### src/rtl/w_wb_arbiter_pkg.sv
// Shared constants and types for the writeback-port arbiter.
package w_wb_arbiter_pkg;

   localparam logic [4:0] REG_ZERO        = 5'd0;
   localparam int unsigned WB_STARVE_LIMIT = 4;

   typedef enum logic [1:0] {
      GNT_NONE = 2'd0,
      GNT_PIPE = 2'd1,
      GNT_BUF  = 2'd2
   } grant_e;

endpackage

### src/rtl/w_wb_arbiter_hold_entry.sv
// One-entry hold buffer for long-latency results plus the count of cycles
// the entry has been passed over by pipeline writes.
module wb_hold_entry #(
   parameter logic [3:0] LIMIT = 4'd4
) (
   input  logic        clk,
   input  logic        reset,
   input  logic        load,
   input  logic [4:0]  ldAddr,
   input  logic [31:0] ldData,
   input  logic [31:0] ldPc,
   input  logic        drain,
   input  logic        kill,
   input  logic        pipeWon,
   output logic        bufValid,
   output logic [4:0]  bufAddr,
   output logic [31:0] bufData,
   output logic [31:0] bufPc,
   output logic [3:0]  waitCnt
);

   always_ff @(posedge clk or negedge reset) begin
      if (!reset) begin
         bufValid <= 1'b0;
         bufAddr  <= '0;
         bufData  <= '0;
         bufPc    <= '0;
         waitCnt  <= '0;
      end else begin
         // load only happens while empty, so it never races drain/kill
         if (load) begin
            bufValid <= 1'b1;
            bufAddr  <= ldAddr;
            bufData  <= ldData;
            bufPc    <= ldPc;
         end else if (drain || kill) begin
            bufValid <= 1'b0;
         end

         if (!bufValid || drain || kill)
            waitCnt <= '0;
         else if (pipeWon && (waitCnt != LIMIT))
            waitCnt <= waitCnt + 4'd1;
      end
   end

endmodule

### src/rtl/w_wb_arbiter.sv
// Register-file write-port arbiter: W-stage writes win over the buffered
// long-latency result until starvation forces a pipeline freeze.
module w_wb_arbiter
   import w_wb_arbiter_pkg::*;
#(
   parameter int unsigned STARVE_LIMIT = WB_STARVE_LIMIT
) (
   input  logic        clk,
   input  logic        reset,
   input  logic        w_we,
   input  logic [4:0]  w_addr,
   input  logic [31:0] w_data,
   input  logic [31:0] w_pc,
   input  logic        x_valid,
   output logic        x_ready,
   input  logic [4:0]  x_addr,
   input  logic [31:0] x_data,
   input  logic [31:0] x_pc,
   output logic        stall_req,
   output logic        pend_valid,
   output logic [4:0]  pend_addr,
   output logic [31:0] pend_data,
   output logic        regWriteEn,
   output logic [4:0]  regWriteAddr,
   output logic [31:0] regWriteData,
   output logic [31:0] PC
);

   localparam logic [3:0] LIMIT = 4'(STARVE_LIMIT);

   logic        bufValid;
   logic [4:0]  bufAddr;
   logic [31:0] bufData;
   logic [31:0] bufPc;
   logic [3:0]  waitCnt;
   logic        wLive;
   logic        xLoad;
   logic        drain;
   logic        kill;
   logic        pipeWon;
   grant_e      grant;

   assign wLive     = w_we && (w_addr != REG_ZERO);
   assign stall_req = bufValid && (waitCnt == LIMIT);
   assign x_ready   = !bufValid && reset;
   // $0 results complete the handshake but are never buffered
   assign xLoad     = x_valid && x_ready && (x_addr != REG_ZERO);

   // reset gates the pipeline path; buffer state is already clear then
   always_comb begin
      grant = GNT_NONE;
      if (stall_req)
         grant = GNT_BUF;
      else if (wLive && reset)
         grant = GNT_PIPE;
      else if (bufValid)
         grant = GNT_BUF;
   end

   assign drain   = (grant == GNT_BUF);
   assign pipeWon = (grant == GNT_PIPE);
   assign kill    = pipeWon && bufValid && (w_addr == bufAddr);

   always_comb begin
      regWriteEn   = 1'b0;
      regWriteAddr = '0;
      regWriteData = '0;
      PC           = '0;
      case (grant)
         GNT_PIPE: begin
            regWriteEn   = 1'b1;
            regWriteAddr = w_addr;
            regWriteData = w_data;
            PC           = w_pc;
         end
         GNT_BUF: begin
            regWriteEn   = 1'b1;
            regWriteAddr = bufAddr;
            regWriteData = bufData;
            PC           = bufPc;
         end
         default: ;
      endcase
   end

   wb_hold_entry #(.LIMIT(LIMIT)) u_hold (
      .clk      (clk),
      .reset    (reset),
      .load     (xLoad),
      .ldAddr   (x_addr),
      .ldData   (x_data),
      .ldPc     (x_pc),
      .drain    (drain),
      .kill     (kill),
      .pipeWon  (pipeWon),
      .bufValid (bufValid),
      .bufAddr  (bufAddr),
      .bufData  (bufData),
      .bufPc    (bufPc),
      .waitCnt  (waitCnt)
   );

   assign pend_valid = bufValid;
   assign pend_addr  = bufAddr;
   assign pend_data  = bufData;

endmodule

### config.mk
export PLATFORM = asap7
export DESIGN_NAME = w_wb_arbiter
export DESIGN_NICKNAME = d
export VERILOG_FILES = /design/src/rtl/w_wb_arbiter_pkg.sv /design/src/rtl/w_wb_arbiter_hold_entry.sv /design/src/rtl/w_wb_arbiter.sv
export SDC_FILE = /design/constraint.sdc
export NUM_CORES = 1
export LEC_CHECK = 0
export BUFFER_PORTS_ARGS = -buffer_cell BUFx2_ASAP7_75t_R
export CORE_AREA = 1 1 13.3 13.5
export CORNER = TC
export CTS_CLUSTER_DIAMETER = 25
export DETAILED_ROUTE_END_ITERATION = 10
export DIE_AREA = 0 0 14.3 14.5
export HOLD_SLACK_MARGIN = 8.0
export PLACE_DENSITY_LB_ADDON = 0.3
export SLEW_MARGIN = 20
export SYNTH_ARGS = -nofsm -noshare
export SYNTH_HDL_FRONTEND = slang
export SYNTH_HIERARCHICAL = 1
export SYNTH_MINIMUM_KEEP_SIZE = 0
export SYNTH_SLANG_ARGS = --single-unit
### constraint.sdc
# times in ps, capacitances in fF
create_clock -name clk -period 763 [get_ports clk]
set_input_delay 76.3 -clock clk [delete_from_list [all_inputs] [get_ports clk]]
set_output_delay 76.3 -clock clk [all_outputs]
set_load 1 [all_outputs]
==> impl_metrics.json, run 1 <==
{
  "status": "finished clean",
  "cts_buffer_depth": 2,
  "wl_m2_um": 590,
  "vias": 5970,
  "synth_area_per_cell_um2": 0.1318,
  "syn-instance-count": 503,
  "grt_first_pass_wirelength_mm": 2.632,
  "antenna_left": 0,
  "num_rows": 46,
  "syn_area_um2": 66.31,
  "clk_latency_ps": 63,
  "holdBufCountCts": 0,
  "path_class": "flop to primary output",
  "maxCapViolations": 0,
  "cp-end-kind": "primary output",
  "power.leakage_nw": 60.14,
  "fillers": 824,
  "cts.htree.levels": 3,
  "gp_congestion": 0.5630,
  "nNetsFinal": 942,
  "critPathLaunchType": "flop",
  "clockRootBuffer": "BUFx4",
  "area_growth_pct": 33.25,
  "rr_worst_depth": 9,
  "ios": 252,
  "setup_violations": 0,
  "hold_viol": 0,
  "grt_max_degree": 75,
  "drt_iter0_drc": 145,
  "drc_errors": 0,
  "overflow": 0,
  "routed_wirelength_mm": 1.713,
  "clock-skew-final_ps": 3.769,
  "p_per_area_nw_per_um2": 6891,
  "finalSetupTns_ps": 0,
  "drive_gt1_frac": 0.4447,
  "core_um2": 152.2,
  "dieArea_um2": 207.4,
  "ys_seq_area_frac": 0.4230,
  "clk_pin_slew_worst_paths_ps": 24,
  "ys_warn_count": 33,
  "fmax_mhz": 1754,
  "antennaDiodeCount": 0,
  "hold_path_startpoint": "x_pc[9]",
  "dr_wl_m4_um": 200,
  "tightestPinTransition_ps": 245.5,
  "mostFrequentLayoutCell": "BUFx2",
  "crit_arrival_ps": 494,
  "report.final.slew_viol_count": 0,
  "cp_max_fo": 37,
  "track_usage": 0.09711,
  "die_h_um": 14.50,
  "reg2reg_from": "u_hold/bufValid",
  "ys_ff_latch": 74,
  "post-route-period-util": 0.7472,
  "r2r_end": "u_hold/waitCnt[2]",
  "wl_m3_um": 743,
  "period_minus_slack_ps": 570.1,
  "dp_cells": 879,
  "peakVddDrop_v": 0.001791,
  "cts.sinks": 74,
  "cts_setup_buffers": 0,
  "cts_buffers": 9,
  "io_buffers": 251,
  "hpwlAfterDp_mm": 1.286,
  "grt_pass1_vias": 5569,
  "layout_common_cells": "BUFx2 (252), INVx1 (75), DFFASRHQNx1 (74), TIEHIx1 (74), NOR2x1 (71)",
  "required_ps": 687,
  "relSlewSlack": 0.2328,
  "initial_core_util": 0.4356,
  "holdPathEnd": "u_hold/bufPc[9]",
  "hold_path_class": "input port to flop",
  "synth.distinct_cells": 27,
  "cts_tree": "done",
  "dr.pass1.iters": 4,
  "die_w_um": 14.30,
  "r2r_setup_slack_ps": 258,
  "whs_path_depth": 2,
  "rsz0062_at_grt": "false",
  "post_cts_resized": 0,
  "wl_per_cell_um": 1.910,
  "vias_per_cell": 6.656,
  "final_cells": 897
}
==> synth_stat cells, drive strengths merged <==
cell | instances | share of area
INV | 79 | 0.053
DFFASRHQN | 74 | 0.42
NOR2 | 71 | 0.094
AO21 | 70 | 0.092
AO32 | 69 | 0.12
AND2 | 66 | 0.087
BUF | 45 | 0.077
XNOR2 | 6 | 0.015
AND3 | 4 | 0.0053
AND4 | 2 | 0.0033
AND5 | 2 | 0.0035
NAND2 | 2 | 0.0026
OA21 | 2 | 0.0031
OA31 | 2 | 0.0066
OR2 | 2 | 0.0026
OR3 | 2 | 0.0029
OR5 | 2 | 0.0035
NOR3 | 1 | 0.0024
OR4 | 1 | 0.0015
TIEHI | 1 | 0.00066
==> where the power goes <==
part / switching, mW / leakage, nW / total, mW / internal [mW]
clock: 0.0392 / 2.55 / 0.0846 / 0.0454
sequential: 0.0410 / 12.5 / 0.227 / 0.186
combinational: 0.134 / 45.1 / 0.297 / 0.163
total: 0.215 / 60.1 / 0.609 / 0.394
==> metal layers <==
| layer | global-route usage | share of wire | vias to the layer above |
|---|---|---|---|
| M5 | 0.06624 | 0.10 | 0 |
| M3 | 0.1773 | 0.43 | 515 |
| M4 | 0.03999 | 0.12 | 158 |
| M6 | 0 | 0 | 0 |
| M7 | 0 | 0 | - |
| M2 | 0.1993 | 0.34 | 3082 |
| M1 | - | - | 2215 |
==> registers in the layout (all words and copies together) (netlist names) <==
signal,flops
u_hold/bufValid,1
u_hold/bufData,32
u_hold/bufAddr,5
u_hold/bufPc,32
u_hold/waitCnt,4
==> worst max-delay path by stage <==
stage | start | slack [ps] | to
floorplan | u_hold/waitCnt[0] | 424 | u_hold/waitCnt[2]
finish | u_hold/bufValid | 193 | regWriteData[27]
CTS | u_hold/bufValid | 159 | PC[8]
global placement | u_hold/bufValid | 250 | PC[8]
detailed placement | u_hold/bufValid | 232 | PC[8]
global route | u_hold/bufValid | 178 | PC[0]
==> worst max-delay path, cell delays in order (launching register included) <==
cell	delay [ps]
DFFASRHQNx1	71
INVx2	40
BUFx12	44
AND4x2	42
NOR2x1	71
BUFx3	63
AO32x1	51
BUFx2	21
==> through the flow <==
step	util	worst slack, ps	total power, mW	hold slack [ps]	instance area (um2)
finish	0.5803	192.9	0.6089	29.10	88.35
global route	0.5803	177.8	0.6326	23.16	88.35
CTS	0.5767	159.1	0.6035	26.70	87.80
detailed placement	0.5638	232.3	0.5191	76.86	85.83
global placement	0.5638	249.7	0.5141	76.92	85.83
floorplan	-	423.8	0.4316	55.14	69.50
==> cell type report <==
cell class | count | area [um2] | share of cell area
clock buffer | 14 | 1.808 | 0.02046
tap | 92 | 2.683 | 0.03036
clock inverter | 2 | 0.1604 | 0.001815
sequential | 74 | 28.05 | 0.3175
tie | 74 | 3.237 | 0.03663
timing repair buffer | 258 | 19.29 | 0.2183
inverter | 79 | 3.528 | 0.03993
multi-input combinational | 304 | 29.60 | 0.3350
==> cell families after synthesis <==
kind of cell | Yosys count | synth area share
simple gates | 155 | 0.2084
compound gates | 143 | 0.2234
buf+inv | 124 | 0.1299
flops | 74 | 0.4230
xor+xnor | 6 | 0.01451
other cells | 1 | 0.0006596
No activity file was read; power rests on OpenSTA's default activity.
==> run 2, diff against run 1 <==
==> constraint.sdc (replaced) <==
# times in ps, capacitances in fF
create_clock -name clk -period 589 [get_ports clk]
set_input_delay 58.9 -clock clk [delete_from_list [all_inputs] [get_ports clk]]
set_output_delay 58.9 -clock clk [all_outputs]
set_load 1 [all_outputs]
==> impl_metrics.json, run 2 (synthesis gave the netlist of run 1 again) <==
{
  "status": "finished clean",
  "relSlewSlack": 0.2937,
  "clk_latency_ps": 62,
  "post_cts_resized": 0,
  "top_regs": "u_hold/bufData x32, u_hold/bufPc x32, u_hold/bufAddr x5",
  "cp-startpoint": "u_hold/waitCnt[0]",
  "drt_iter0_drc": 130,
  "hold_viol": 0,
  "area_growth_pct": 32.94,
  "die_h_um": 14.50,
  "initial_core_util": 0.4356,
  "cts_buffer_depth": 2,
  "cp-end-kind": "primary output",
  "path_class": "flop to primary output",
  "p_per_area_nw_per_um2": 8714,
  "grt_max_degree": 140,
  "tightestPinTransition_ps": 226.0,
  "fillers": 830,
  "crit_path_max_incr_delay_ps": 83,
  "antenna_left": 0,
  "rsz0062_at_grt": "false",
  "holdBufCountCts": 0,
  "fmax_mhz": 1970,
  "vias_per_cell": 6.511,
  "post-route-period-util": 0.8618,
  "clock-skew-final_ps": 3.357,
  "clk_pin_slew_worst_paths_ps": 22,
  "clockRootBuffer": "BUFx4",
  "slowest_stage": "DFFASRHQNx1",
  "cts.htree.levels": 3,
  "mostFrequentLayoutCell": "BUFx2",
  "overflow": 0,
  "ios": 252,
  "antennaDiodeCount": 0,
  "path_cells": "INVx3, NOR2x1, AND4x2, NOR2x1, BUFx3, AO32x1, BUFx2",
  "nNetsFinal": 946,
  "final_cells": 901,
  "reg2reg_from": "u_hold/waitCnt[0]",
  "period_minus_slack_ps": 507.6,
  "dr.pass1.iters": 4,
  "required_ps": 530,
  "cts_setup_buffers": 0,
  "hpwlAfterDp_mm": 1.245,
  "grt_pass1_vias": 5690,
  "num_rows": 46,
  "dieArea_um2": 207.4,
  "grt_first_pass_wirelength_mm": 2.619,
  "wl_per_cell_um": 1.848,
  "maxCapViolations": 0,
  "track_usage": 0.09576,
  "gp_congestion": 0.5780,
  "io_buffers": 251,
  "report.final.slew_viol_count": 0,
  "crit_arrival_ps": 449,
  "core_um2": 152.2,
  "drc_errors": 0,
  "hold_path_startpoint": "x_data[29]",
  "cts_buffers": 9,
  "vias": 5866,
  "hold_path_class": "input port to flop",
  "peakVddDrop_v": 0.002495,
  "routed_wirelength_mm": 1.665,
  "critPathLaunchType": "flop",
  "finalSetupTns_ps": 0,
  "multi_input_area_um2": 29.60,
  "crit_top_cell": "NOR2x1",
  "seq_area_um2": 28.05,
  "cp_num_buf_inv": 3,
  "cts_tree": "done",
  "power.leakage_nw": 59.48,
  "die_w_um": 14.30,
  "dp_cells": 879,
  "setup_violations": 0,
  "layout_common_cells": "BUFx2 (260), INVx1 (75), DFFASRHQNx1 (74), TIEHIx1 (74), NOR2x1 (71)",
  "drive_gt1_frac": 0.4475,
  "path_delay_family": "simple AND/OR/NAND/NOR gates",
  "cts.sinks": 74,
  "cp_max_fo": 38
}
[run 2: power breakdown]
| group | leakage [nW] | internal [mW] | switching [mW] |
|---|---|---|---|
| Sequential | 12.5 | 0.241 | 0.0527 |
| Clock | 2.14 | 0.0514 | 0.0475 |
| Combinational | 44.9 | 0.203 | 0.172 |
| Total | 59.5 | 0.496 | 0.272 |
[run 2: layout make-up]
cell class / count / area share
Clock buffer: 15 / 0.01919
Clock inverter: 1 / 0.0008270
Inverter: 79 / 0.04003
Multi-Input combinational cell: 304 / 0.3358
Sequential cell: 74 / 0.3182
Tap cell: 92 / 0.03043
Tie cell: 74 / 0.03672
Timing Repair Buffer: 262 / 0.2188
[run 2: worst reg2reg max path, stage delays in order, from the launching register on]
cell	delay, ps
DFFASRHQNx1	83
INVx3	19
NOR2x1	12
AND4x2	40
OR3x2	101
INVx1	58
INVx1	35
OA31x2	35
OA21x2	21
[run 2: stage by stage]
stage               utilization  power, mW  instance area, um2  hold slack (ps)  setup slack (ps)
global placement         0.5645     0.6671               85.95            76.79             169.1
detailed placement       0.5645     0.6724               85.95            76.80             158.6
CTS                      0.5761     0.7719               87.71            10.41             86.51
finish                   0.5790     0.7681               88.15            13.81             81.38
floorplan                     -     0.5590               69.50            37.74             249.8
global route             0.5790     0.7993               88.15            8.105             64.87
[run 2: path summary, 6_finish.rpt]
| check | to | slack, ps | cells past startpoint |
|---|---|---|---|
| min | u_hold/bufData[29] | 14 | 2 |
| max in group asynchronous | u_hold/bufData[2] | 483 | 2 |
| max reg2reg | u_hold/waitCnt[3] | 167 | 8 |
| min reg2reg | u_hold/bufData[25] | 76 | 2 |
| min in group asynchronous | u_hold/bufPc[31] | 56 | 2 |
| max | regWriteData[23] | 81 | 7 |
[run 2: layer usage]
metal | routed length, um | global-route usage | part of all wire
M2 | 559 | 0.1985 | 0.34
M3 | 714 | 0.1678 | 0.43
M4 | 212 | 0.04471 | 0.13
M5 | 178 | 0.06664 | 0.11
M6 | 0 | 0 | 0
M7 | 0 | 0 | 0
==> run 3, diff against run 2 <==
--- a/config.mk
+++ b/config.mk
@@ -5,7 +5,7 @@
 export SDC_FILE = /design/constraint.sdc
 export NUM_CORES = 1
 export LEC_CHECK = 0
-export BUFFER_PORTS_ARGS = -buffer_cell BUFx2_ASAP7_75t_R
+export BUFFER_PORTS_ARGS = -buffer_cell BUFx4_ASAP7_75t_R
 export CORE_AREA = 1 1 13.3 13.5
 export CORNER = TC
 export CTS_CLUSTER_DIAMETER = 25
@@ -13,6 +13,7 @@
 export DIE_AREA = 0 0 14.3 14.5
 export HOLD_SLACK_MARGIN = 8.0
 export PLACE_DENSITY_LB_ADDON = 0.3
+export SETUP_SLACK_MARGIN = 50.0
 export SLEW_MARGIN = 20
 export SYNTH_ARGS = -nofsm -noshare
 export SYNTH_HDL_FRONTEND = slang
==> constraint.sdc (replaced) <==
# times in ps, capacitances in fF
create_clock -name clk -period 589 [get_ports clk]
set_input_delay 29.45 -clock clk [delete_from_list [all_inputs] [get_ports clk]]
set_output_delay 29.45 -clock clk [all_outputs]
set_load 1 [all_outputs]
==> impl_metrics.json, run 3 (synthesis gave the netlist of run 1 again) <==
{
  "layout_common_cells": "BUFx4 (260), BUFx2 (140), INVx1 (75), DFFASRHQNx1 (74), TIEHIx1 (74)",
  "status": "finished clean",
  "whs_ps": 23.13,
  "cp_max_fo": 36,
  "io_buffers": 251,
  "fillers": 758,
  "cp-end-kind": "primary output",
  "relSlewSlack": 0.3595,
  "area_growth_pct": 59.30,
  "peakVddDrop_v": 0.002209,
  "dr.pass1.iters": 4,
  "clk_latency_ps": 63,
  "core_um2": 152.2,
  "cts_buffers": 9,
  "overflow": 0,
  "hpwlAfterDp_mm": 1.349,
  "cts_setup_buffers": 0,
  "r2r_setup_slack_ps": 176,
  "dieArea_um2": 207.4,
  "gp_congestion": 0.5866,
  "grt_max_degree": 82,
  "wl_per_cell_um": 1.840,
  "finalSetupTns_ps": 0,
  "drt_iter0_drc": 218,
  "ios": 252,
  "routed_wirelength_mm": 1.908,
  "fin_util": 0.6938,
  "antennaDiodeCount": 0,
  "crit_arrival_ps": 465,
  "vias": 6680,
  "power_mw": 0.8607,
  "setup_violations": 0,
  "drc_errors": 0,
  "nNetsFinal": 1082,
  "clockRootBuffer": "BUFx4",
  "grt_pass1_vias": 6451,
  "hold_path_class": "input port to flop",
  "cts_buffer_depth": 2,
  "tightestPinTransition_ps": 205.0,
  "period_minus_slack_ps": 494.2,
  "critPathLaunchType": "flop",
  "clock-skew-final_ps": 3.999,
  "hold_path_startpoint": "x_pc[4]",
  "cts.htree.levels": 3,
  "whs_path_depth": 4,
  "post-route-period-util": 0.8390,
  "num_rows": 46,
  "report.final.slew_viol_count": 0,
  "mostFrequentLayoutCell": "BUFx4",
  "track_usage": 0.1097,
  "r2r_end": "u_hold/bufData[7]",
  "cp-startpoint": "u_hold/waitCnt[0]",
  "required_ps": 560,
  "maxCapViolations": 0,
  "drive_gt1_frac": 0.5270,
  "antenna_left": 0,
  "grt_first_pass_wirelength_mm": 2.995,
  "initial_core_util": 0.4356,
  "reg2reg_from": "u_hold/bufValid",
  "clk_pin_slew_worst_paths_ps": 25,
  "fmax_mhz": 2023,
  "cts.sinks": 74,
  "path_class": "flop to primary output",
  "holdPathEnd": "u_hold/bufPc[4]",
  "cts_tree": "done",
  "top_regs": "u_hold/bufData x32, u_hold/bufPc x32, u_hold/bufAddr x5",
  "rsz0062_at_grt": "false",
  "rr_worst_depth": 8,
  "power.leakage_nw": 83.23,
  "vias_per_cell": 6.442,
  "die_w_um": 14.30,
  "hold_viol": 0,
  "p_per_area_nw_per_um2": 8148,
  "die_h_um": 14.50
}
run 3: changes by cell type in the layout (fill, tap and decap cells not counted):
cell / delta
BUFx4: +251
BUFx2: -120
BUFx10: +1
BUFx6f: +1
INVx4: +1
BUFx3: +2
run 3: repair_timing:
action | 4_1_cts | 5_1_grt
gates resized for setup | 0 | 0
hold buffers | 129 | 11
hold endpoints to repair | 102 | 11
run 3: worst max-delay path by stage:
stage,endpoint,slack [ps],cells after the start
after global placement,PC[1],196,7
after floorplan,u_hold/waitCnt[2],250,10
after detailed placement,PC[1],187,7
after global routing,PC[1],84,7
final,PC[1],95,7
after CTS,regWriteData[27],113,7
run 3: metrics by stage:
step | area [um2] | instances | setup WS [ps]
floorplan | 69.50 | 576 | 249.8
global placement | 93.38 | 881 | 196.1
detailed placement | 93.38 | 881 | 186.9
CTS | 104.8 | 1026 | 113.2
global route | 105.6 | 1037 | 84.46
finish | 105.6 | 1037 | 94.80
run 3: layout make-up:
type | instances | area (um2) | share of cell area
flip-flops and latches | 74 | 28.05 | 0.2656
multi-input cells | 304 | 29.60 | 0.2802
clock inverters | 2 | 0.1604 | 0.001518
clock buffers | 14 | 1.881 | 0.01781
repair buffers | 398 | 36.49 | 0.3455
inverters | 79 | 3.528 | 0.03340
well taps | 92 | 2.683 | 0.02540
tie cells | 74 | 3.237 | 0.03064
run 3: power breakdown:
| group | internal, mW | switching [mW] | total [mW] | leakage, nW |
|---|---|---|---|---|
| clock network | 0.0614 | 0.0520 | 0.113 | 2.65 |
| logic | 0.272 | 0.180 | 0.452 | 68.1 |
| registers | 0.241 | 0.0538 | 0.295 | 12.5 |
| total | 0.575 | 0.286 | 0.861 | 83.2 |
run 3: worst max-delay path: stages, from the launching register on:
cell and delay [ps]:
DFFASRHQNx1 84, INVx3 19, NOR2x1 13, AND4x2 41, NOR2x1 75, BUFx3 69, AO32x1 47, BUFx4 28
run 3: routing by layer:
metal  wire length [um]  part of all wire  global-route usage  vias to the layer above
M7                    0                 0                   0                        -
M5                  131             0.069             0.05028                        0
M1                    -                 -                   -                     2495
M2                  626              0.33              0.2274                     3482
M6                    0                 0                   0                        0
M3                  929              0.49              0.2213                      554
M4                  220              0.12             0.03886                      149
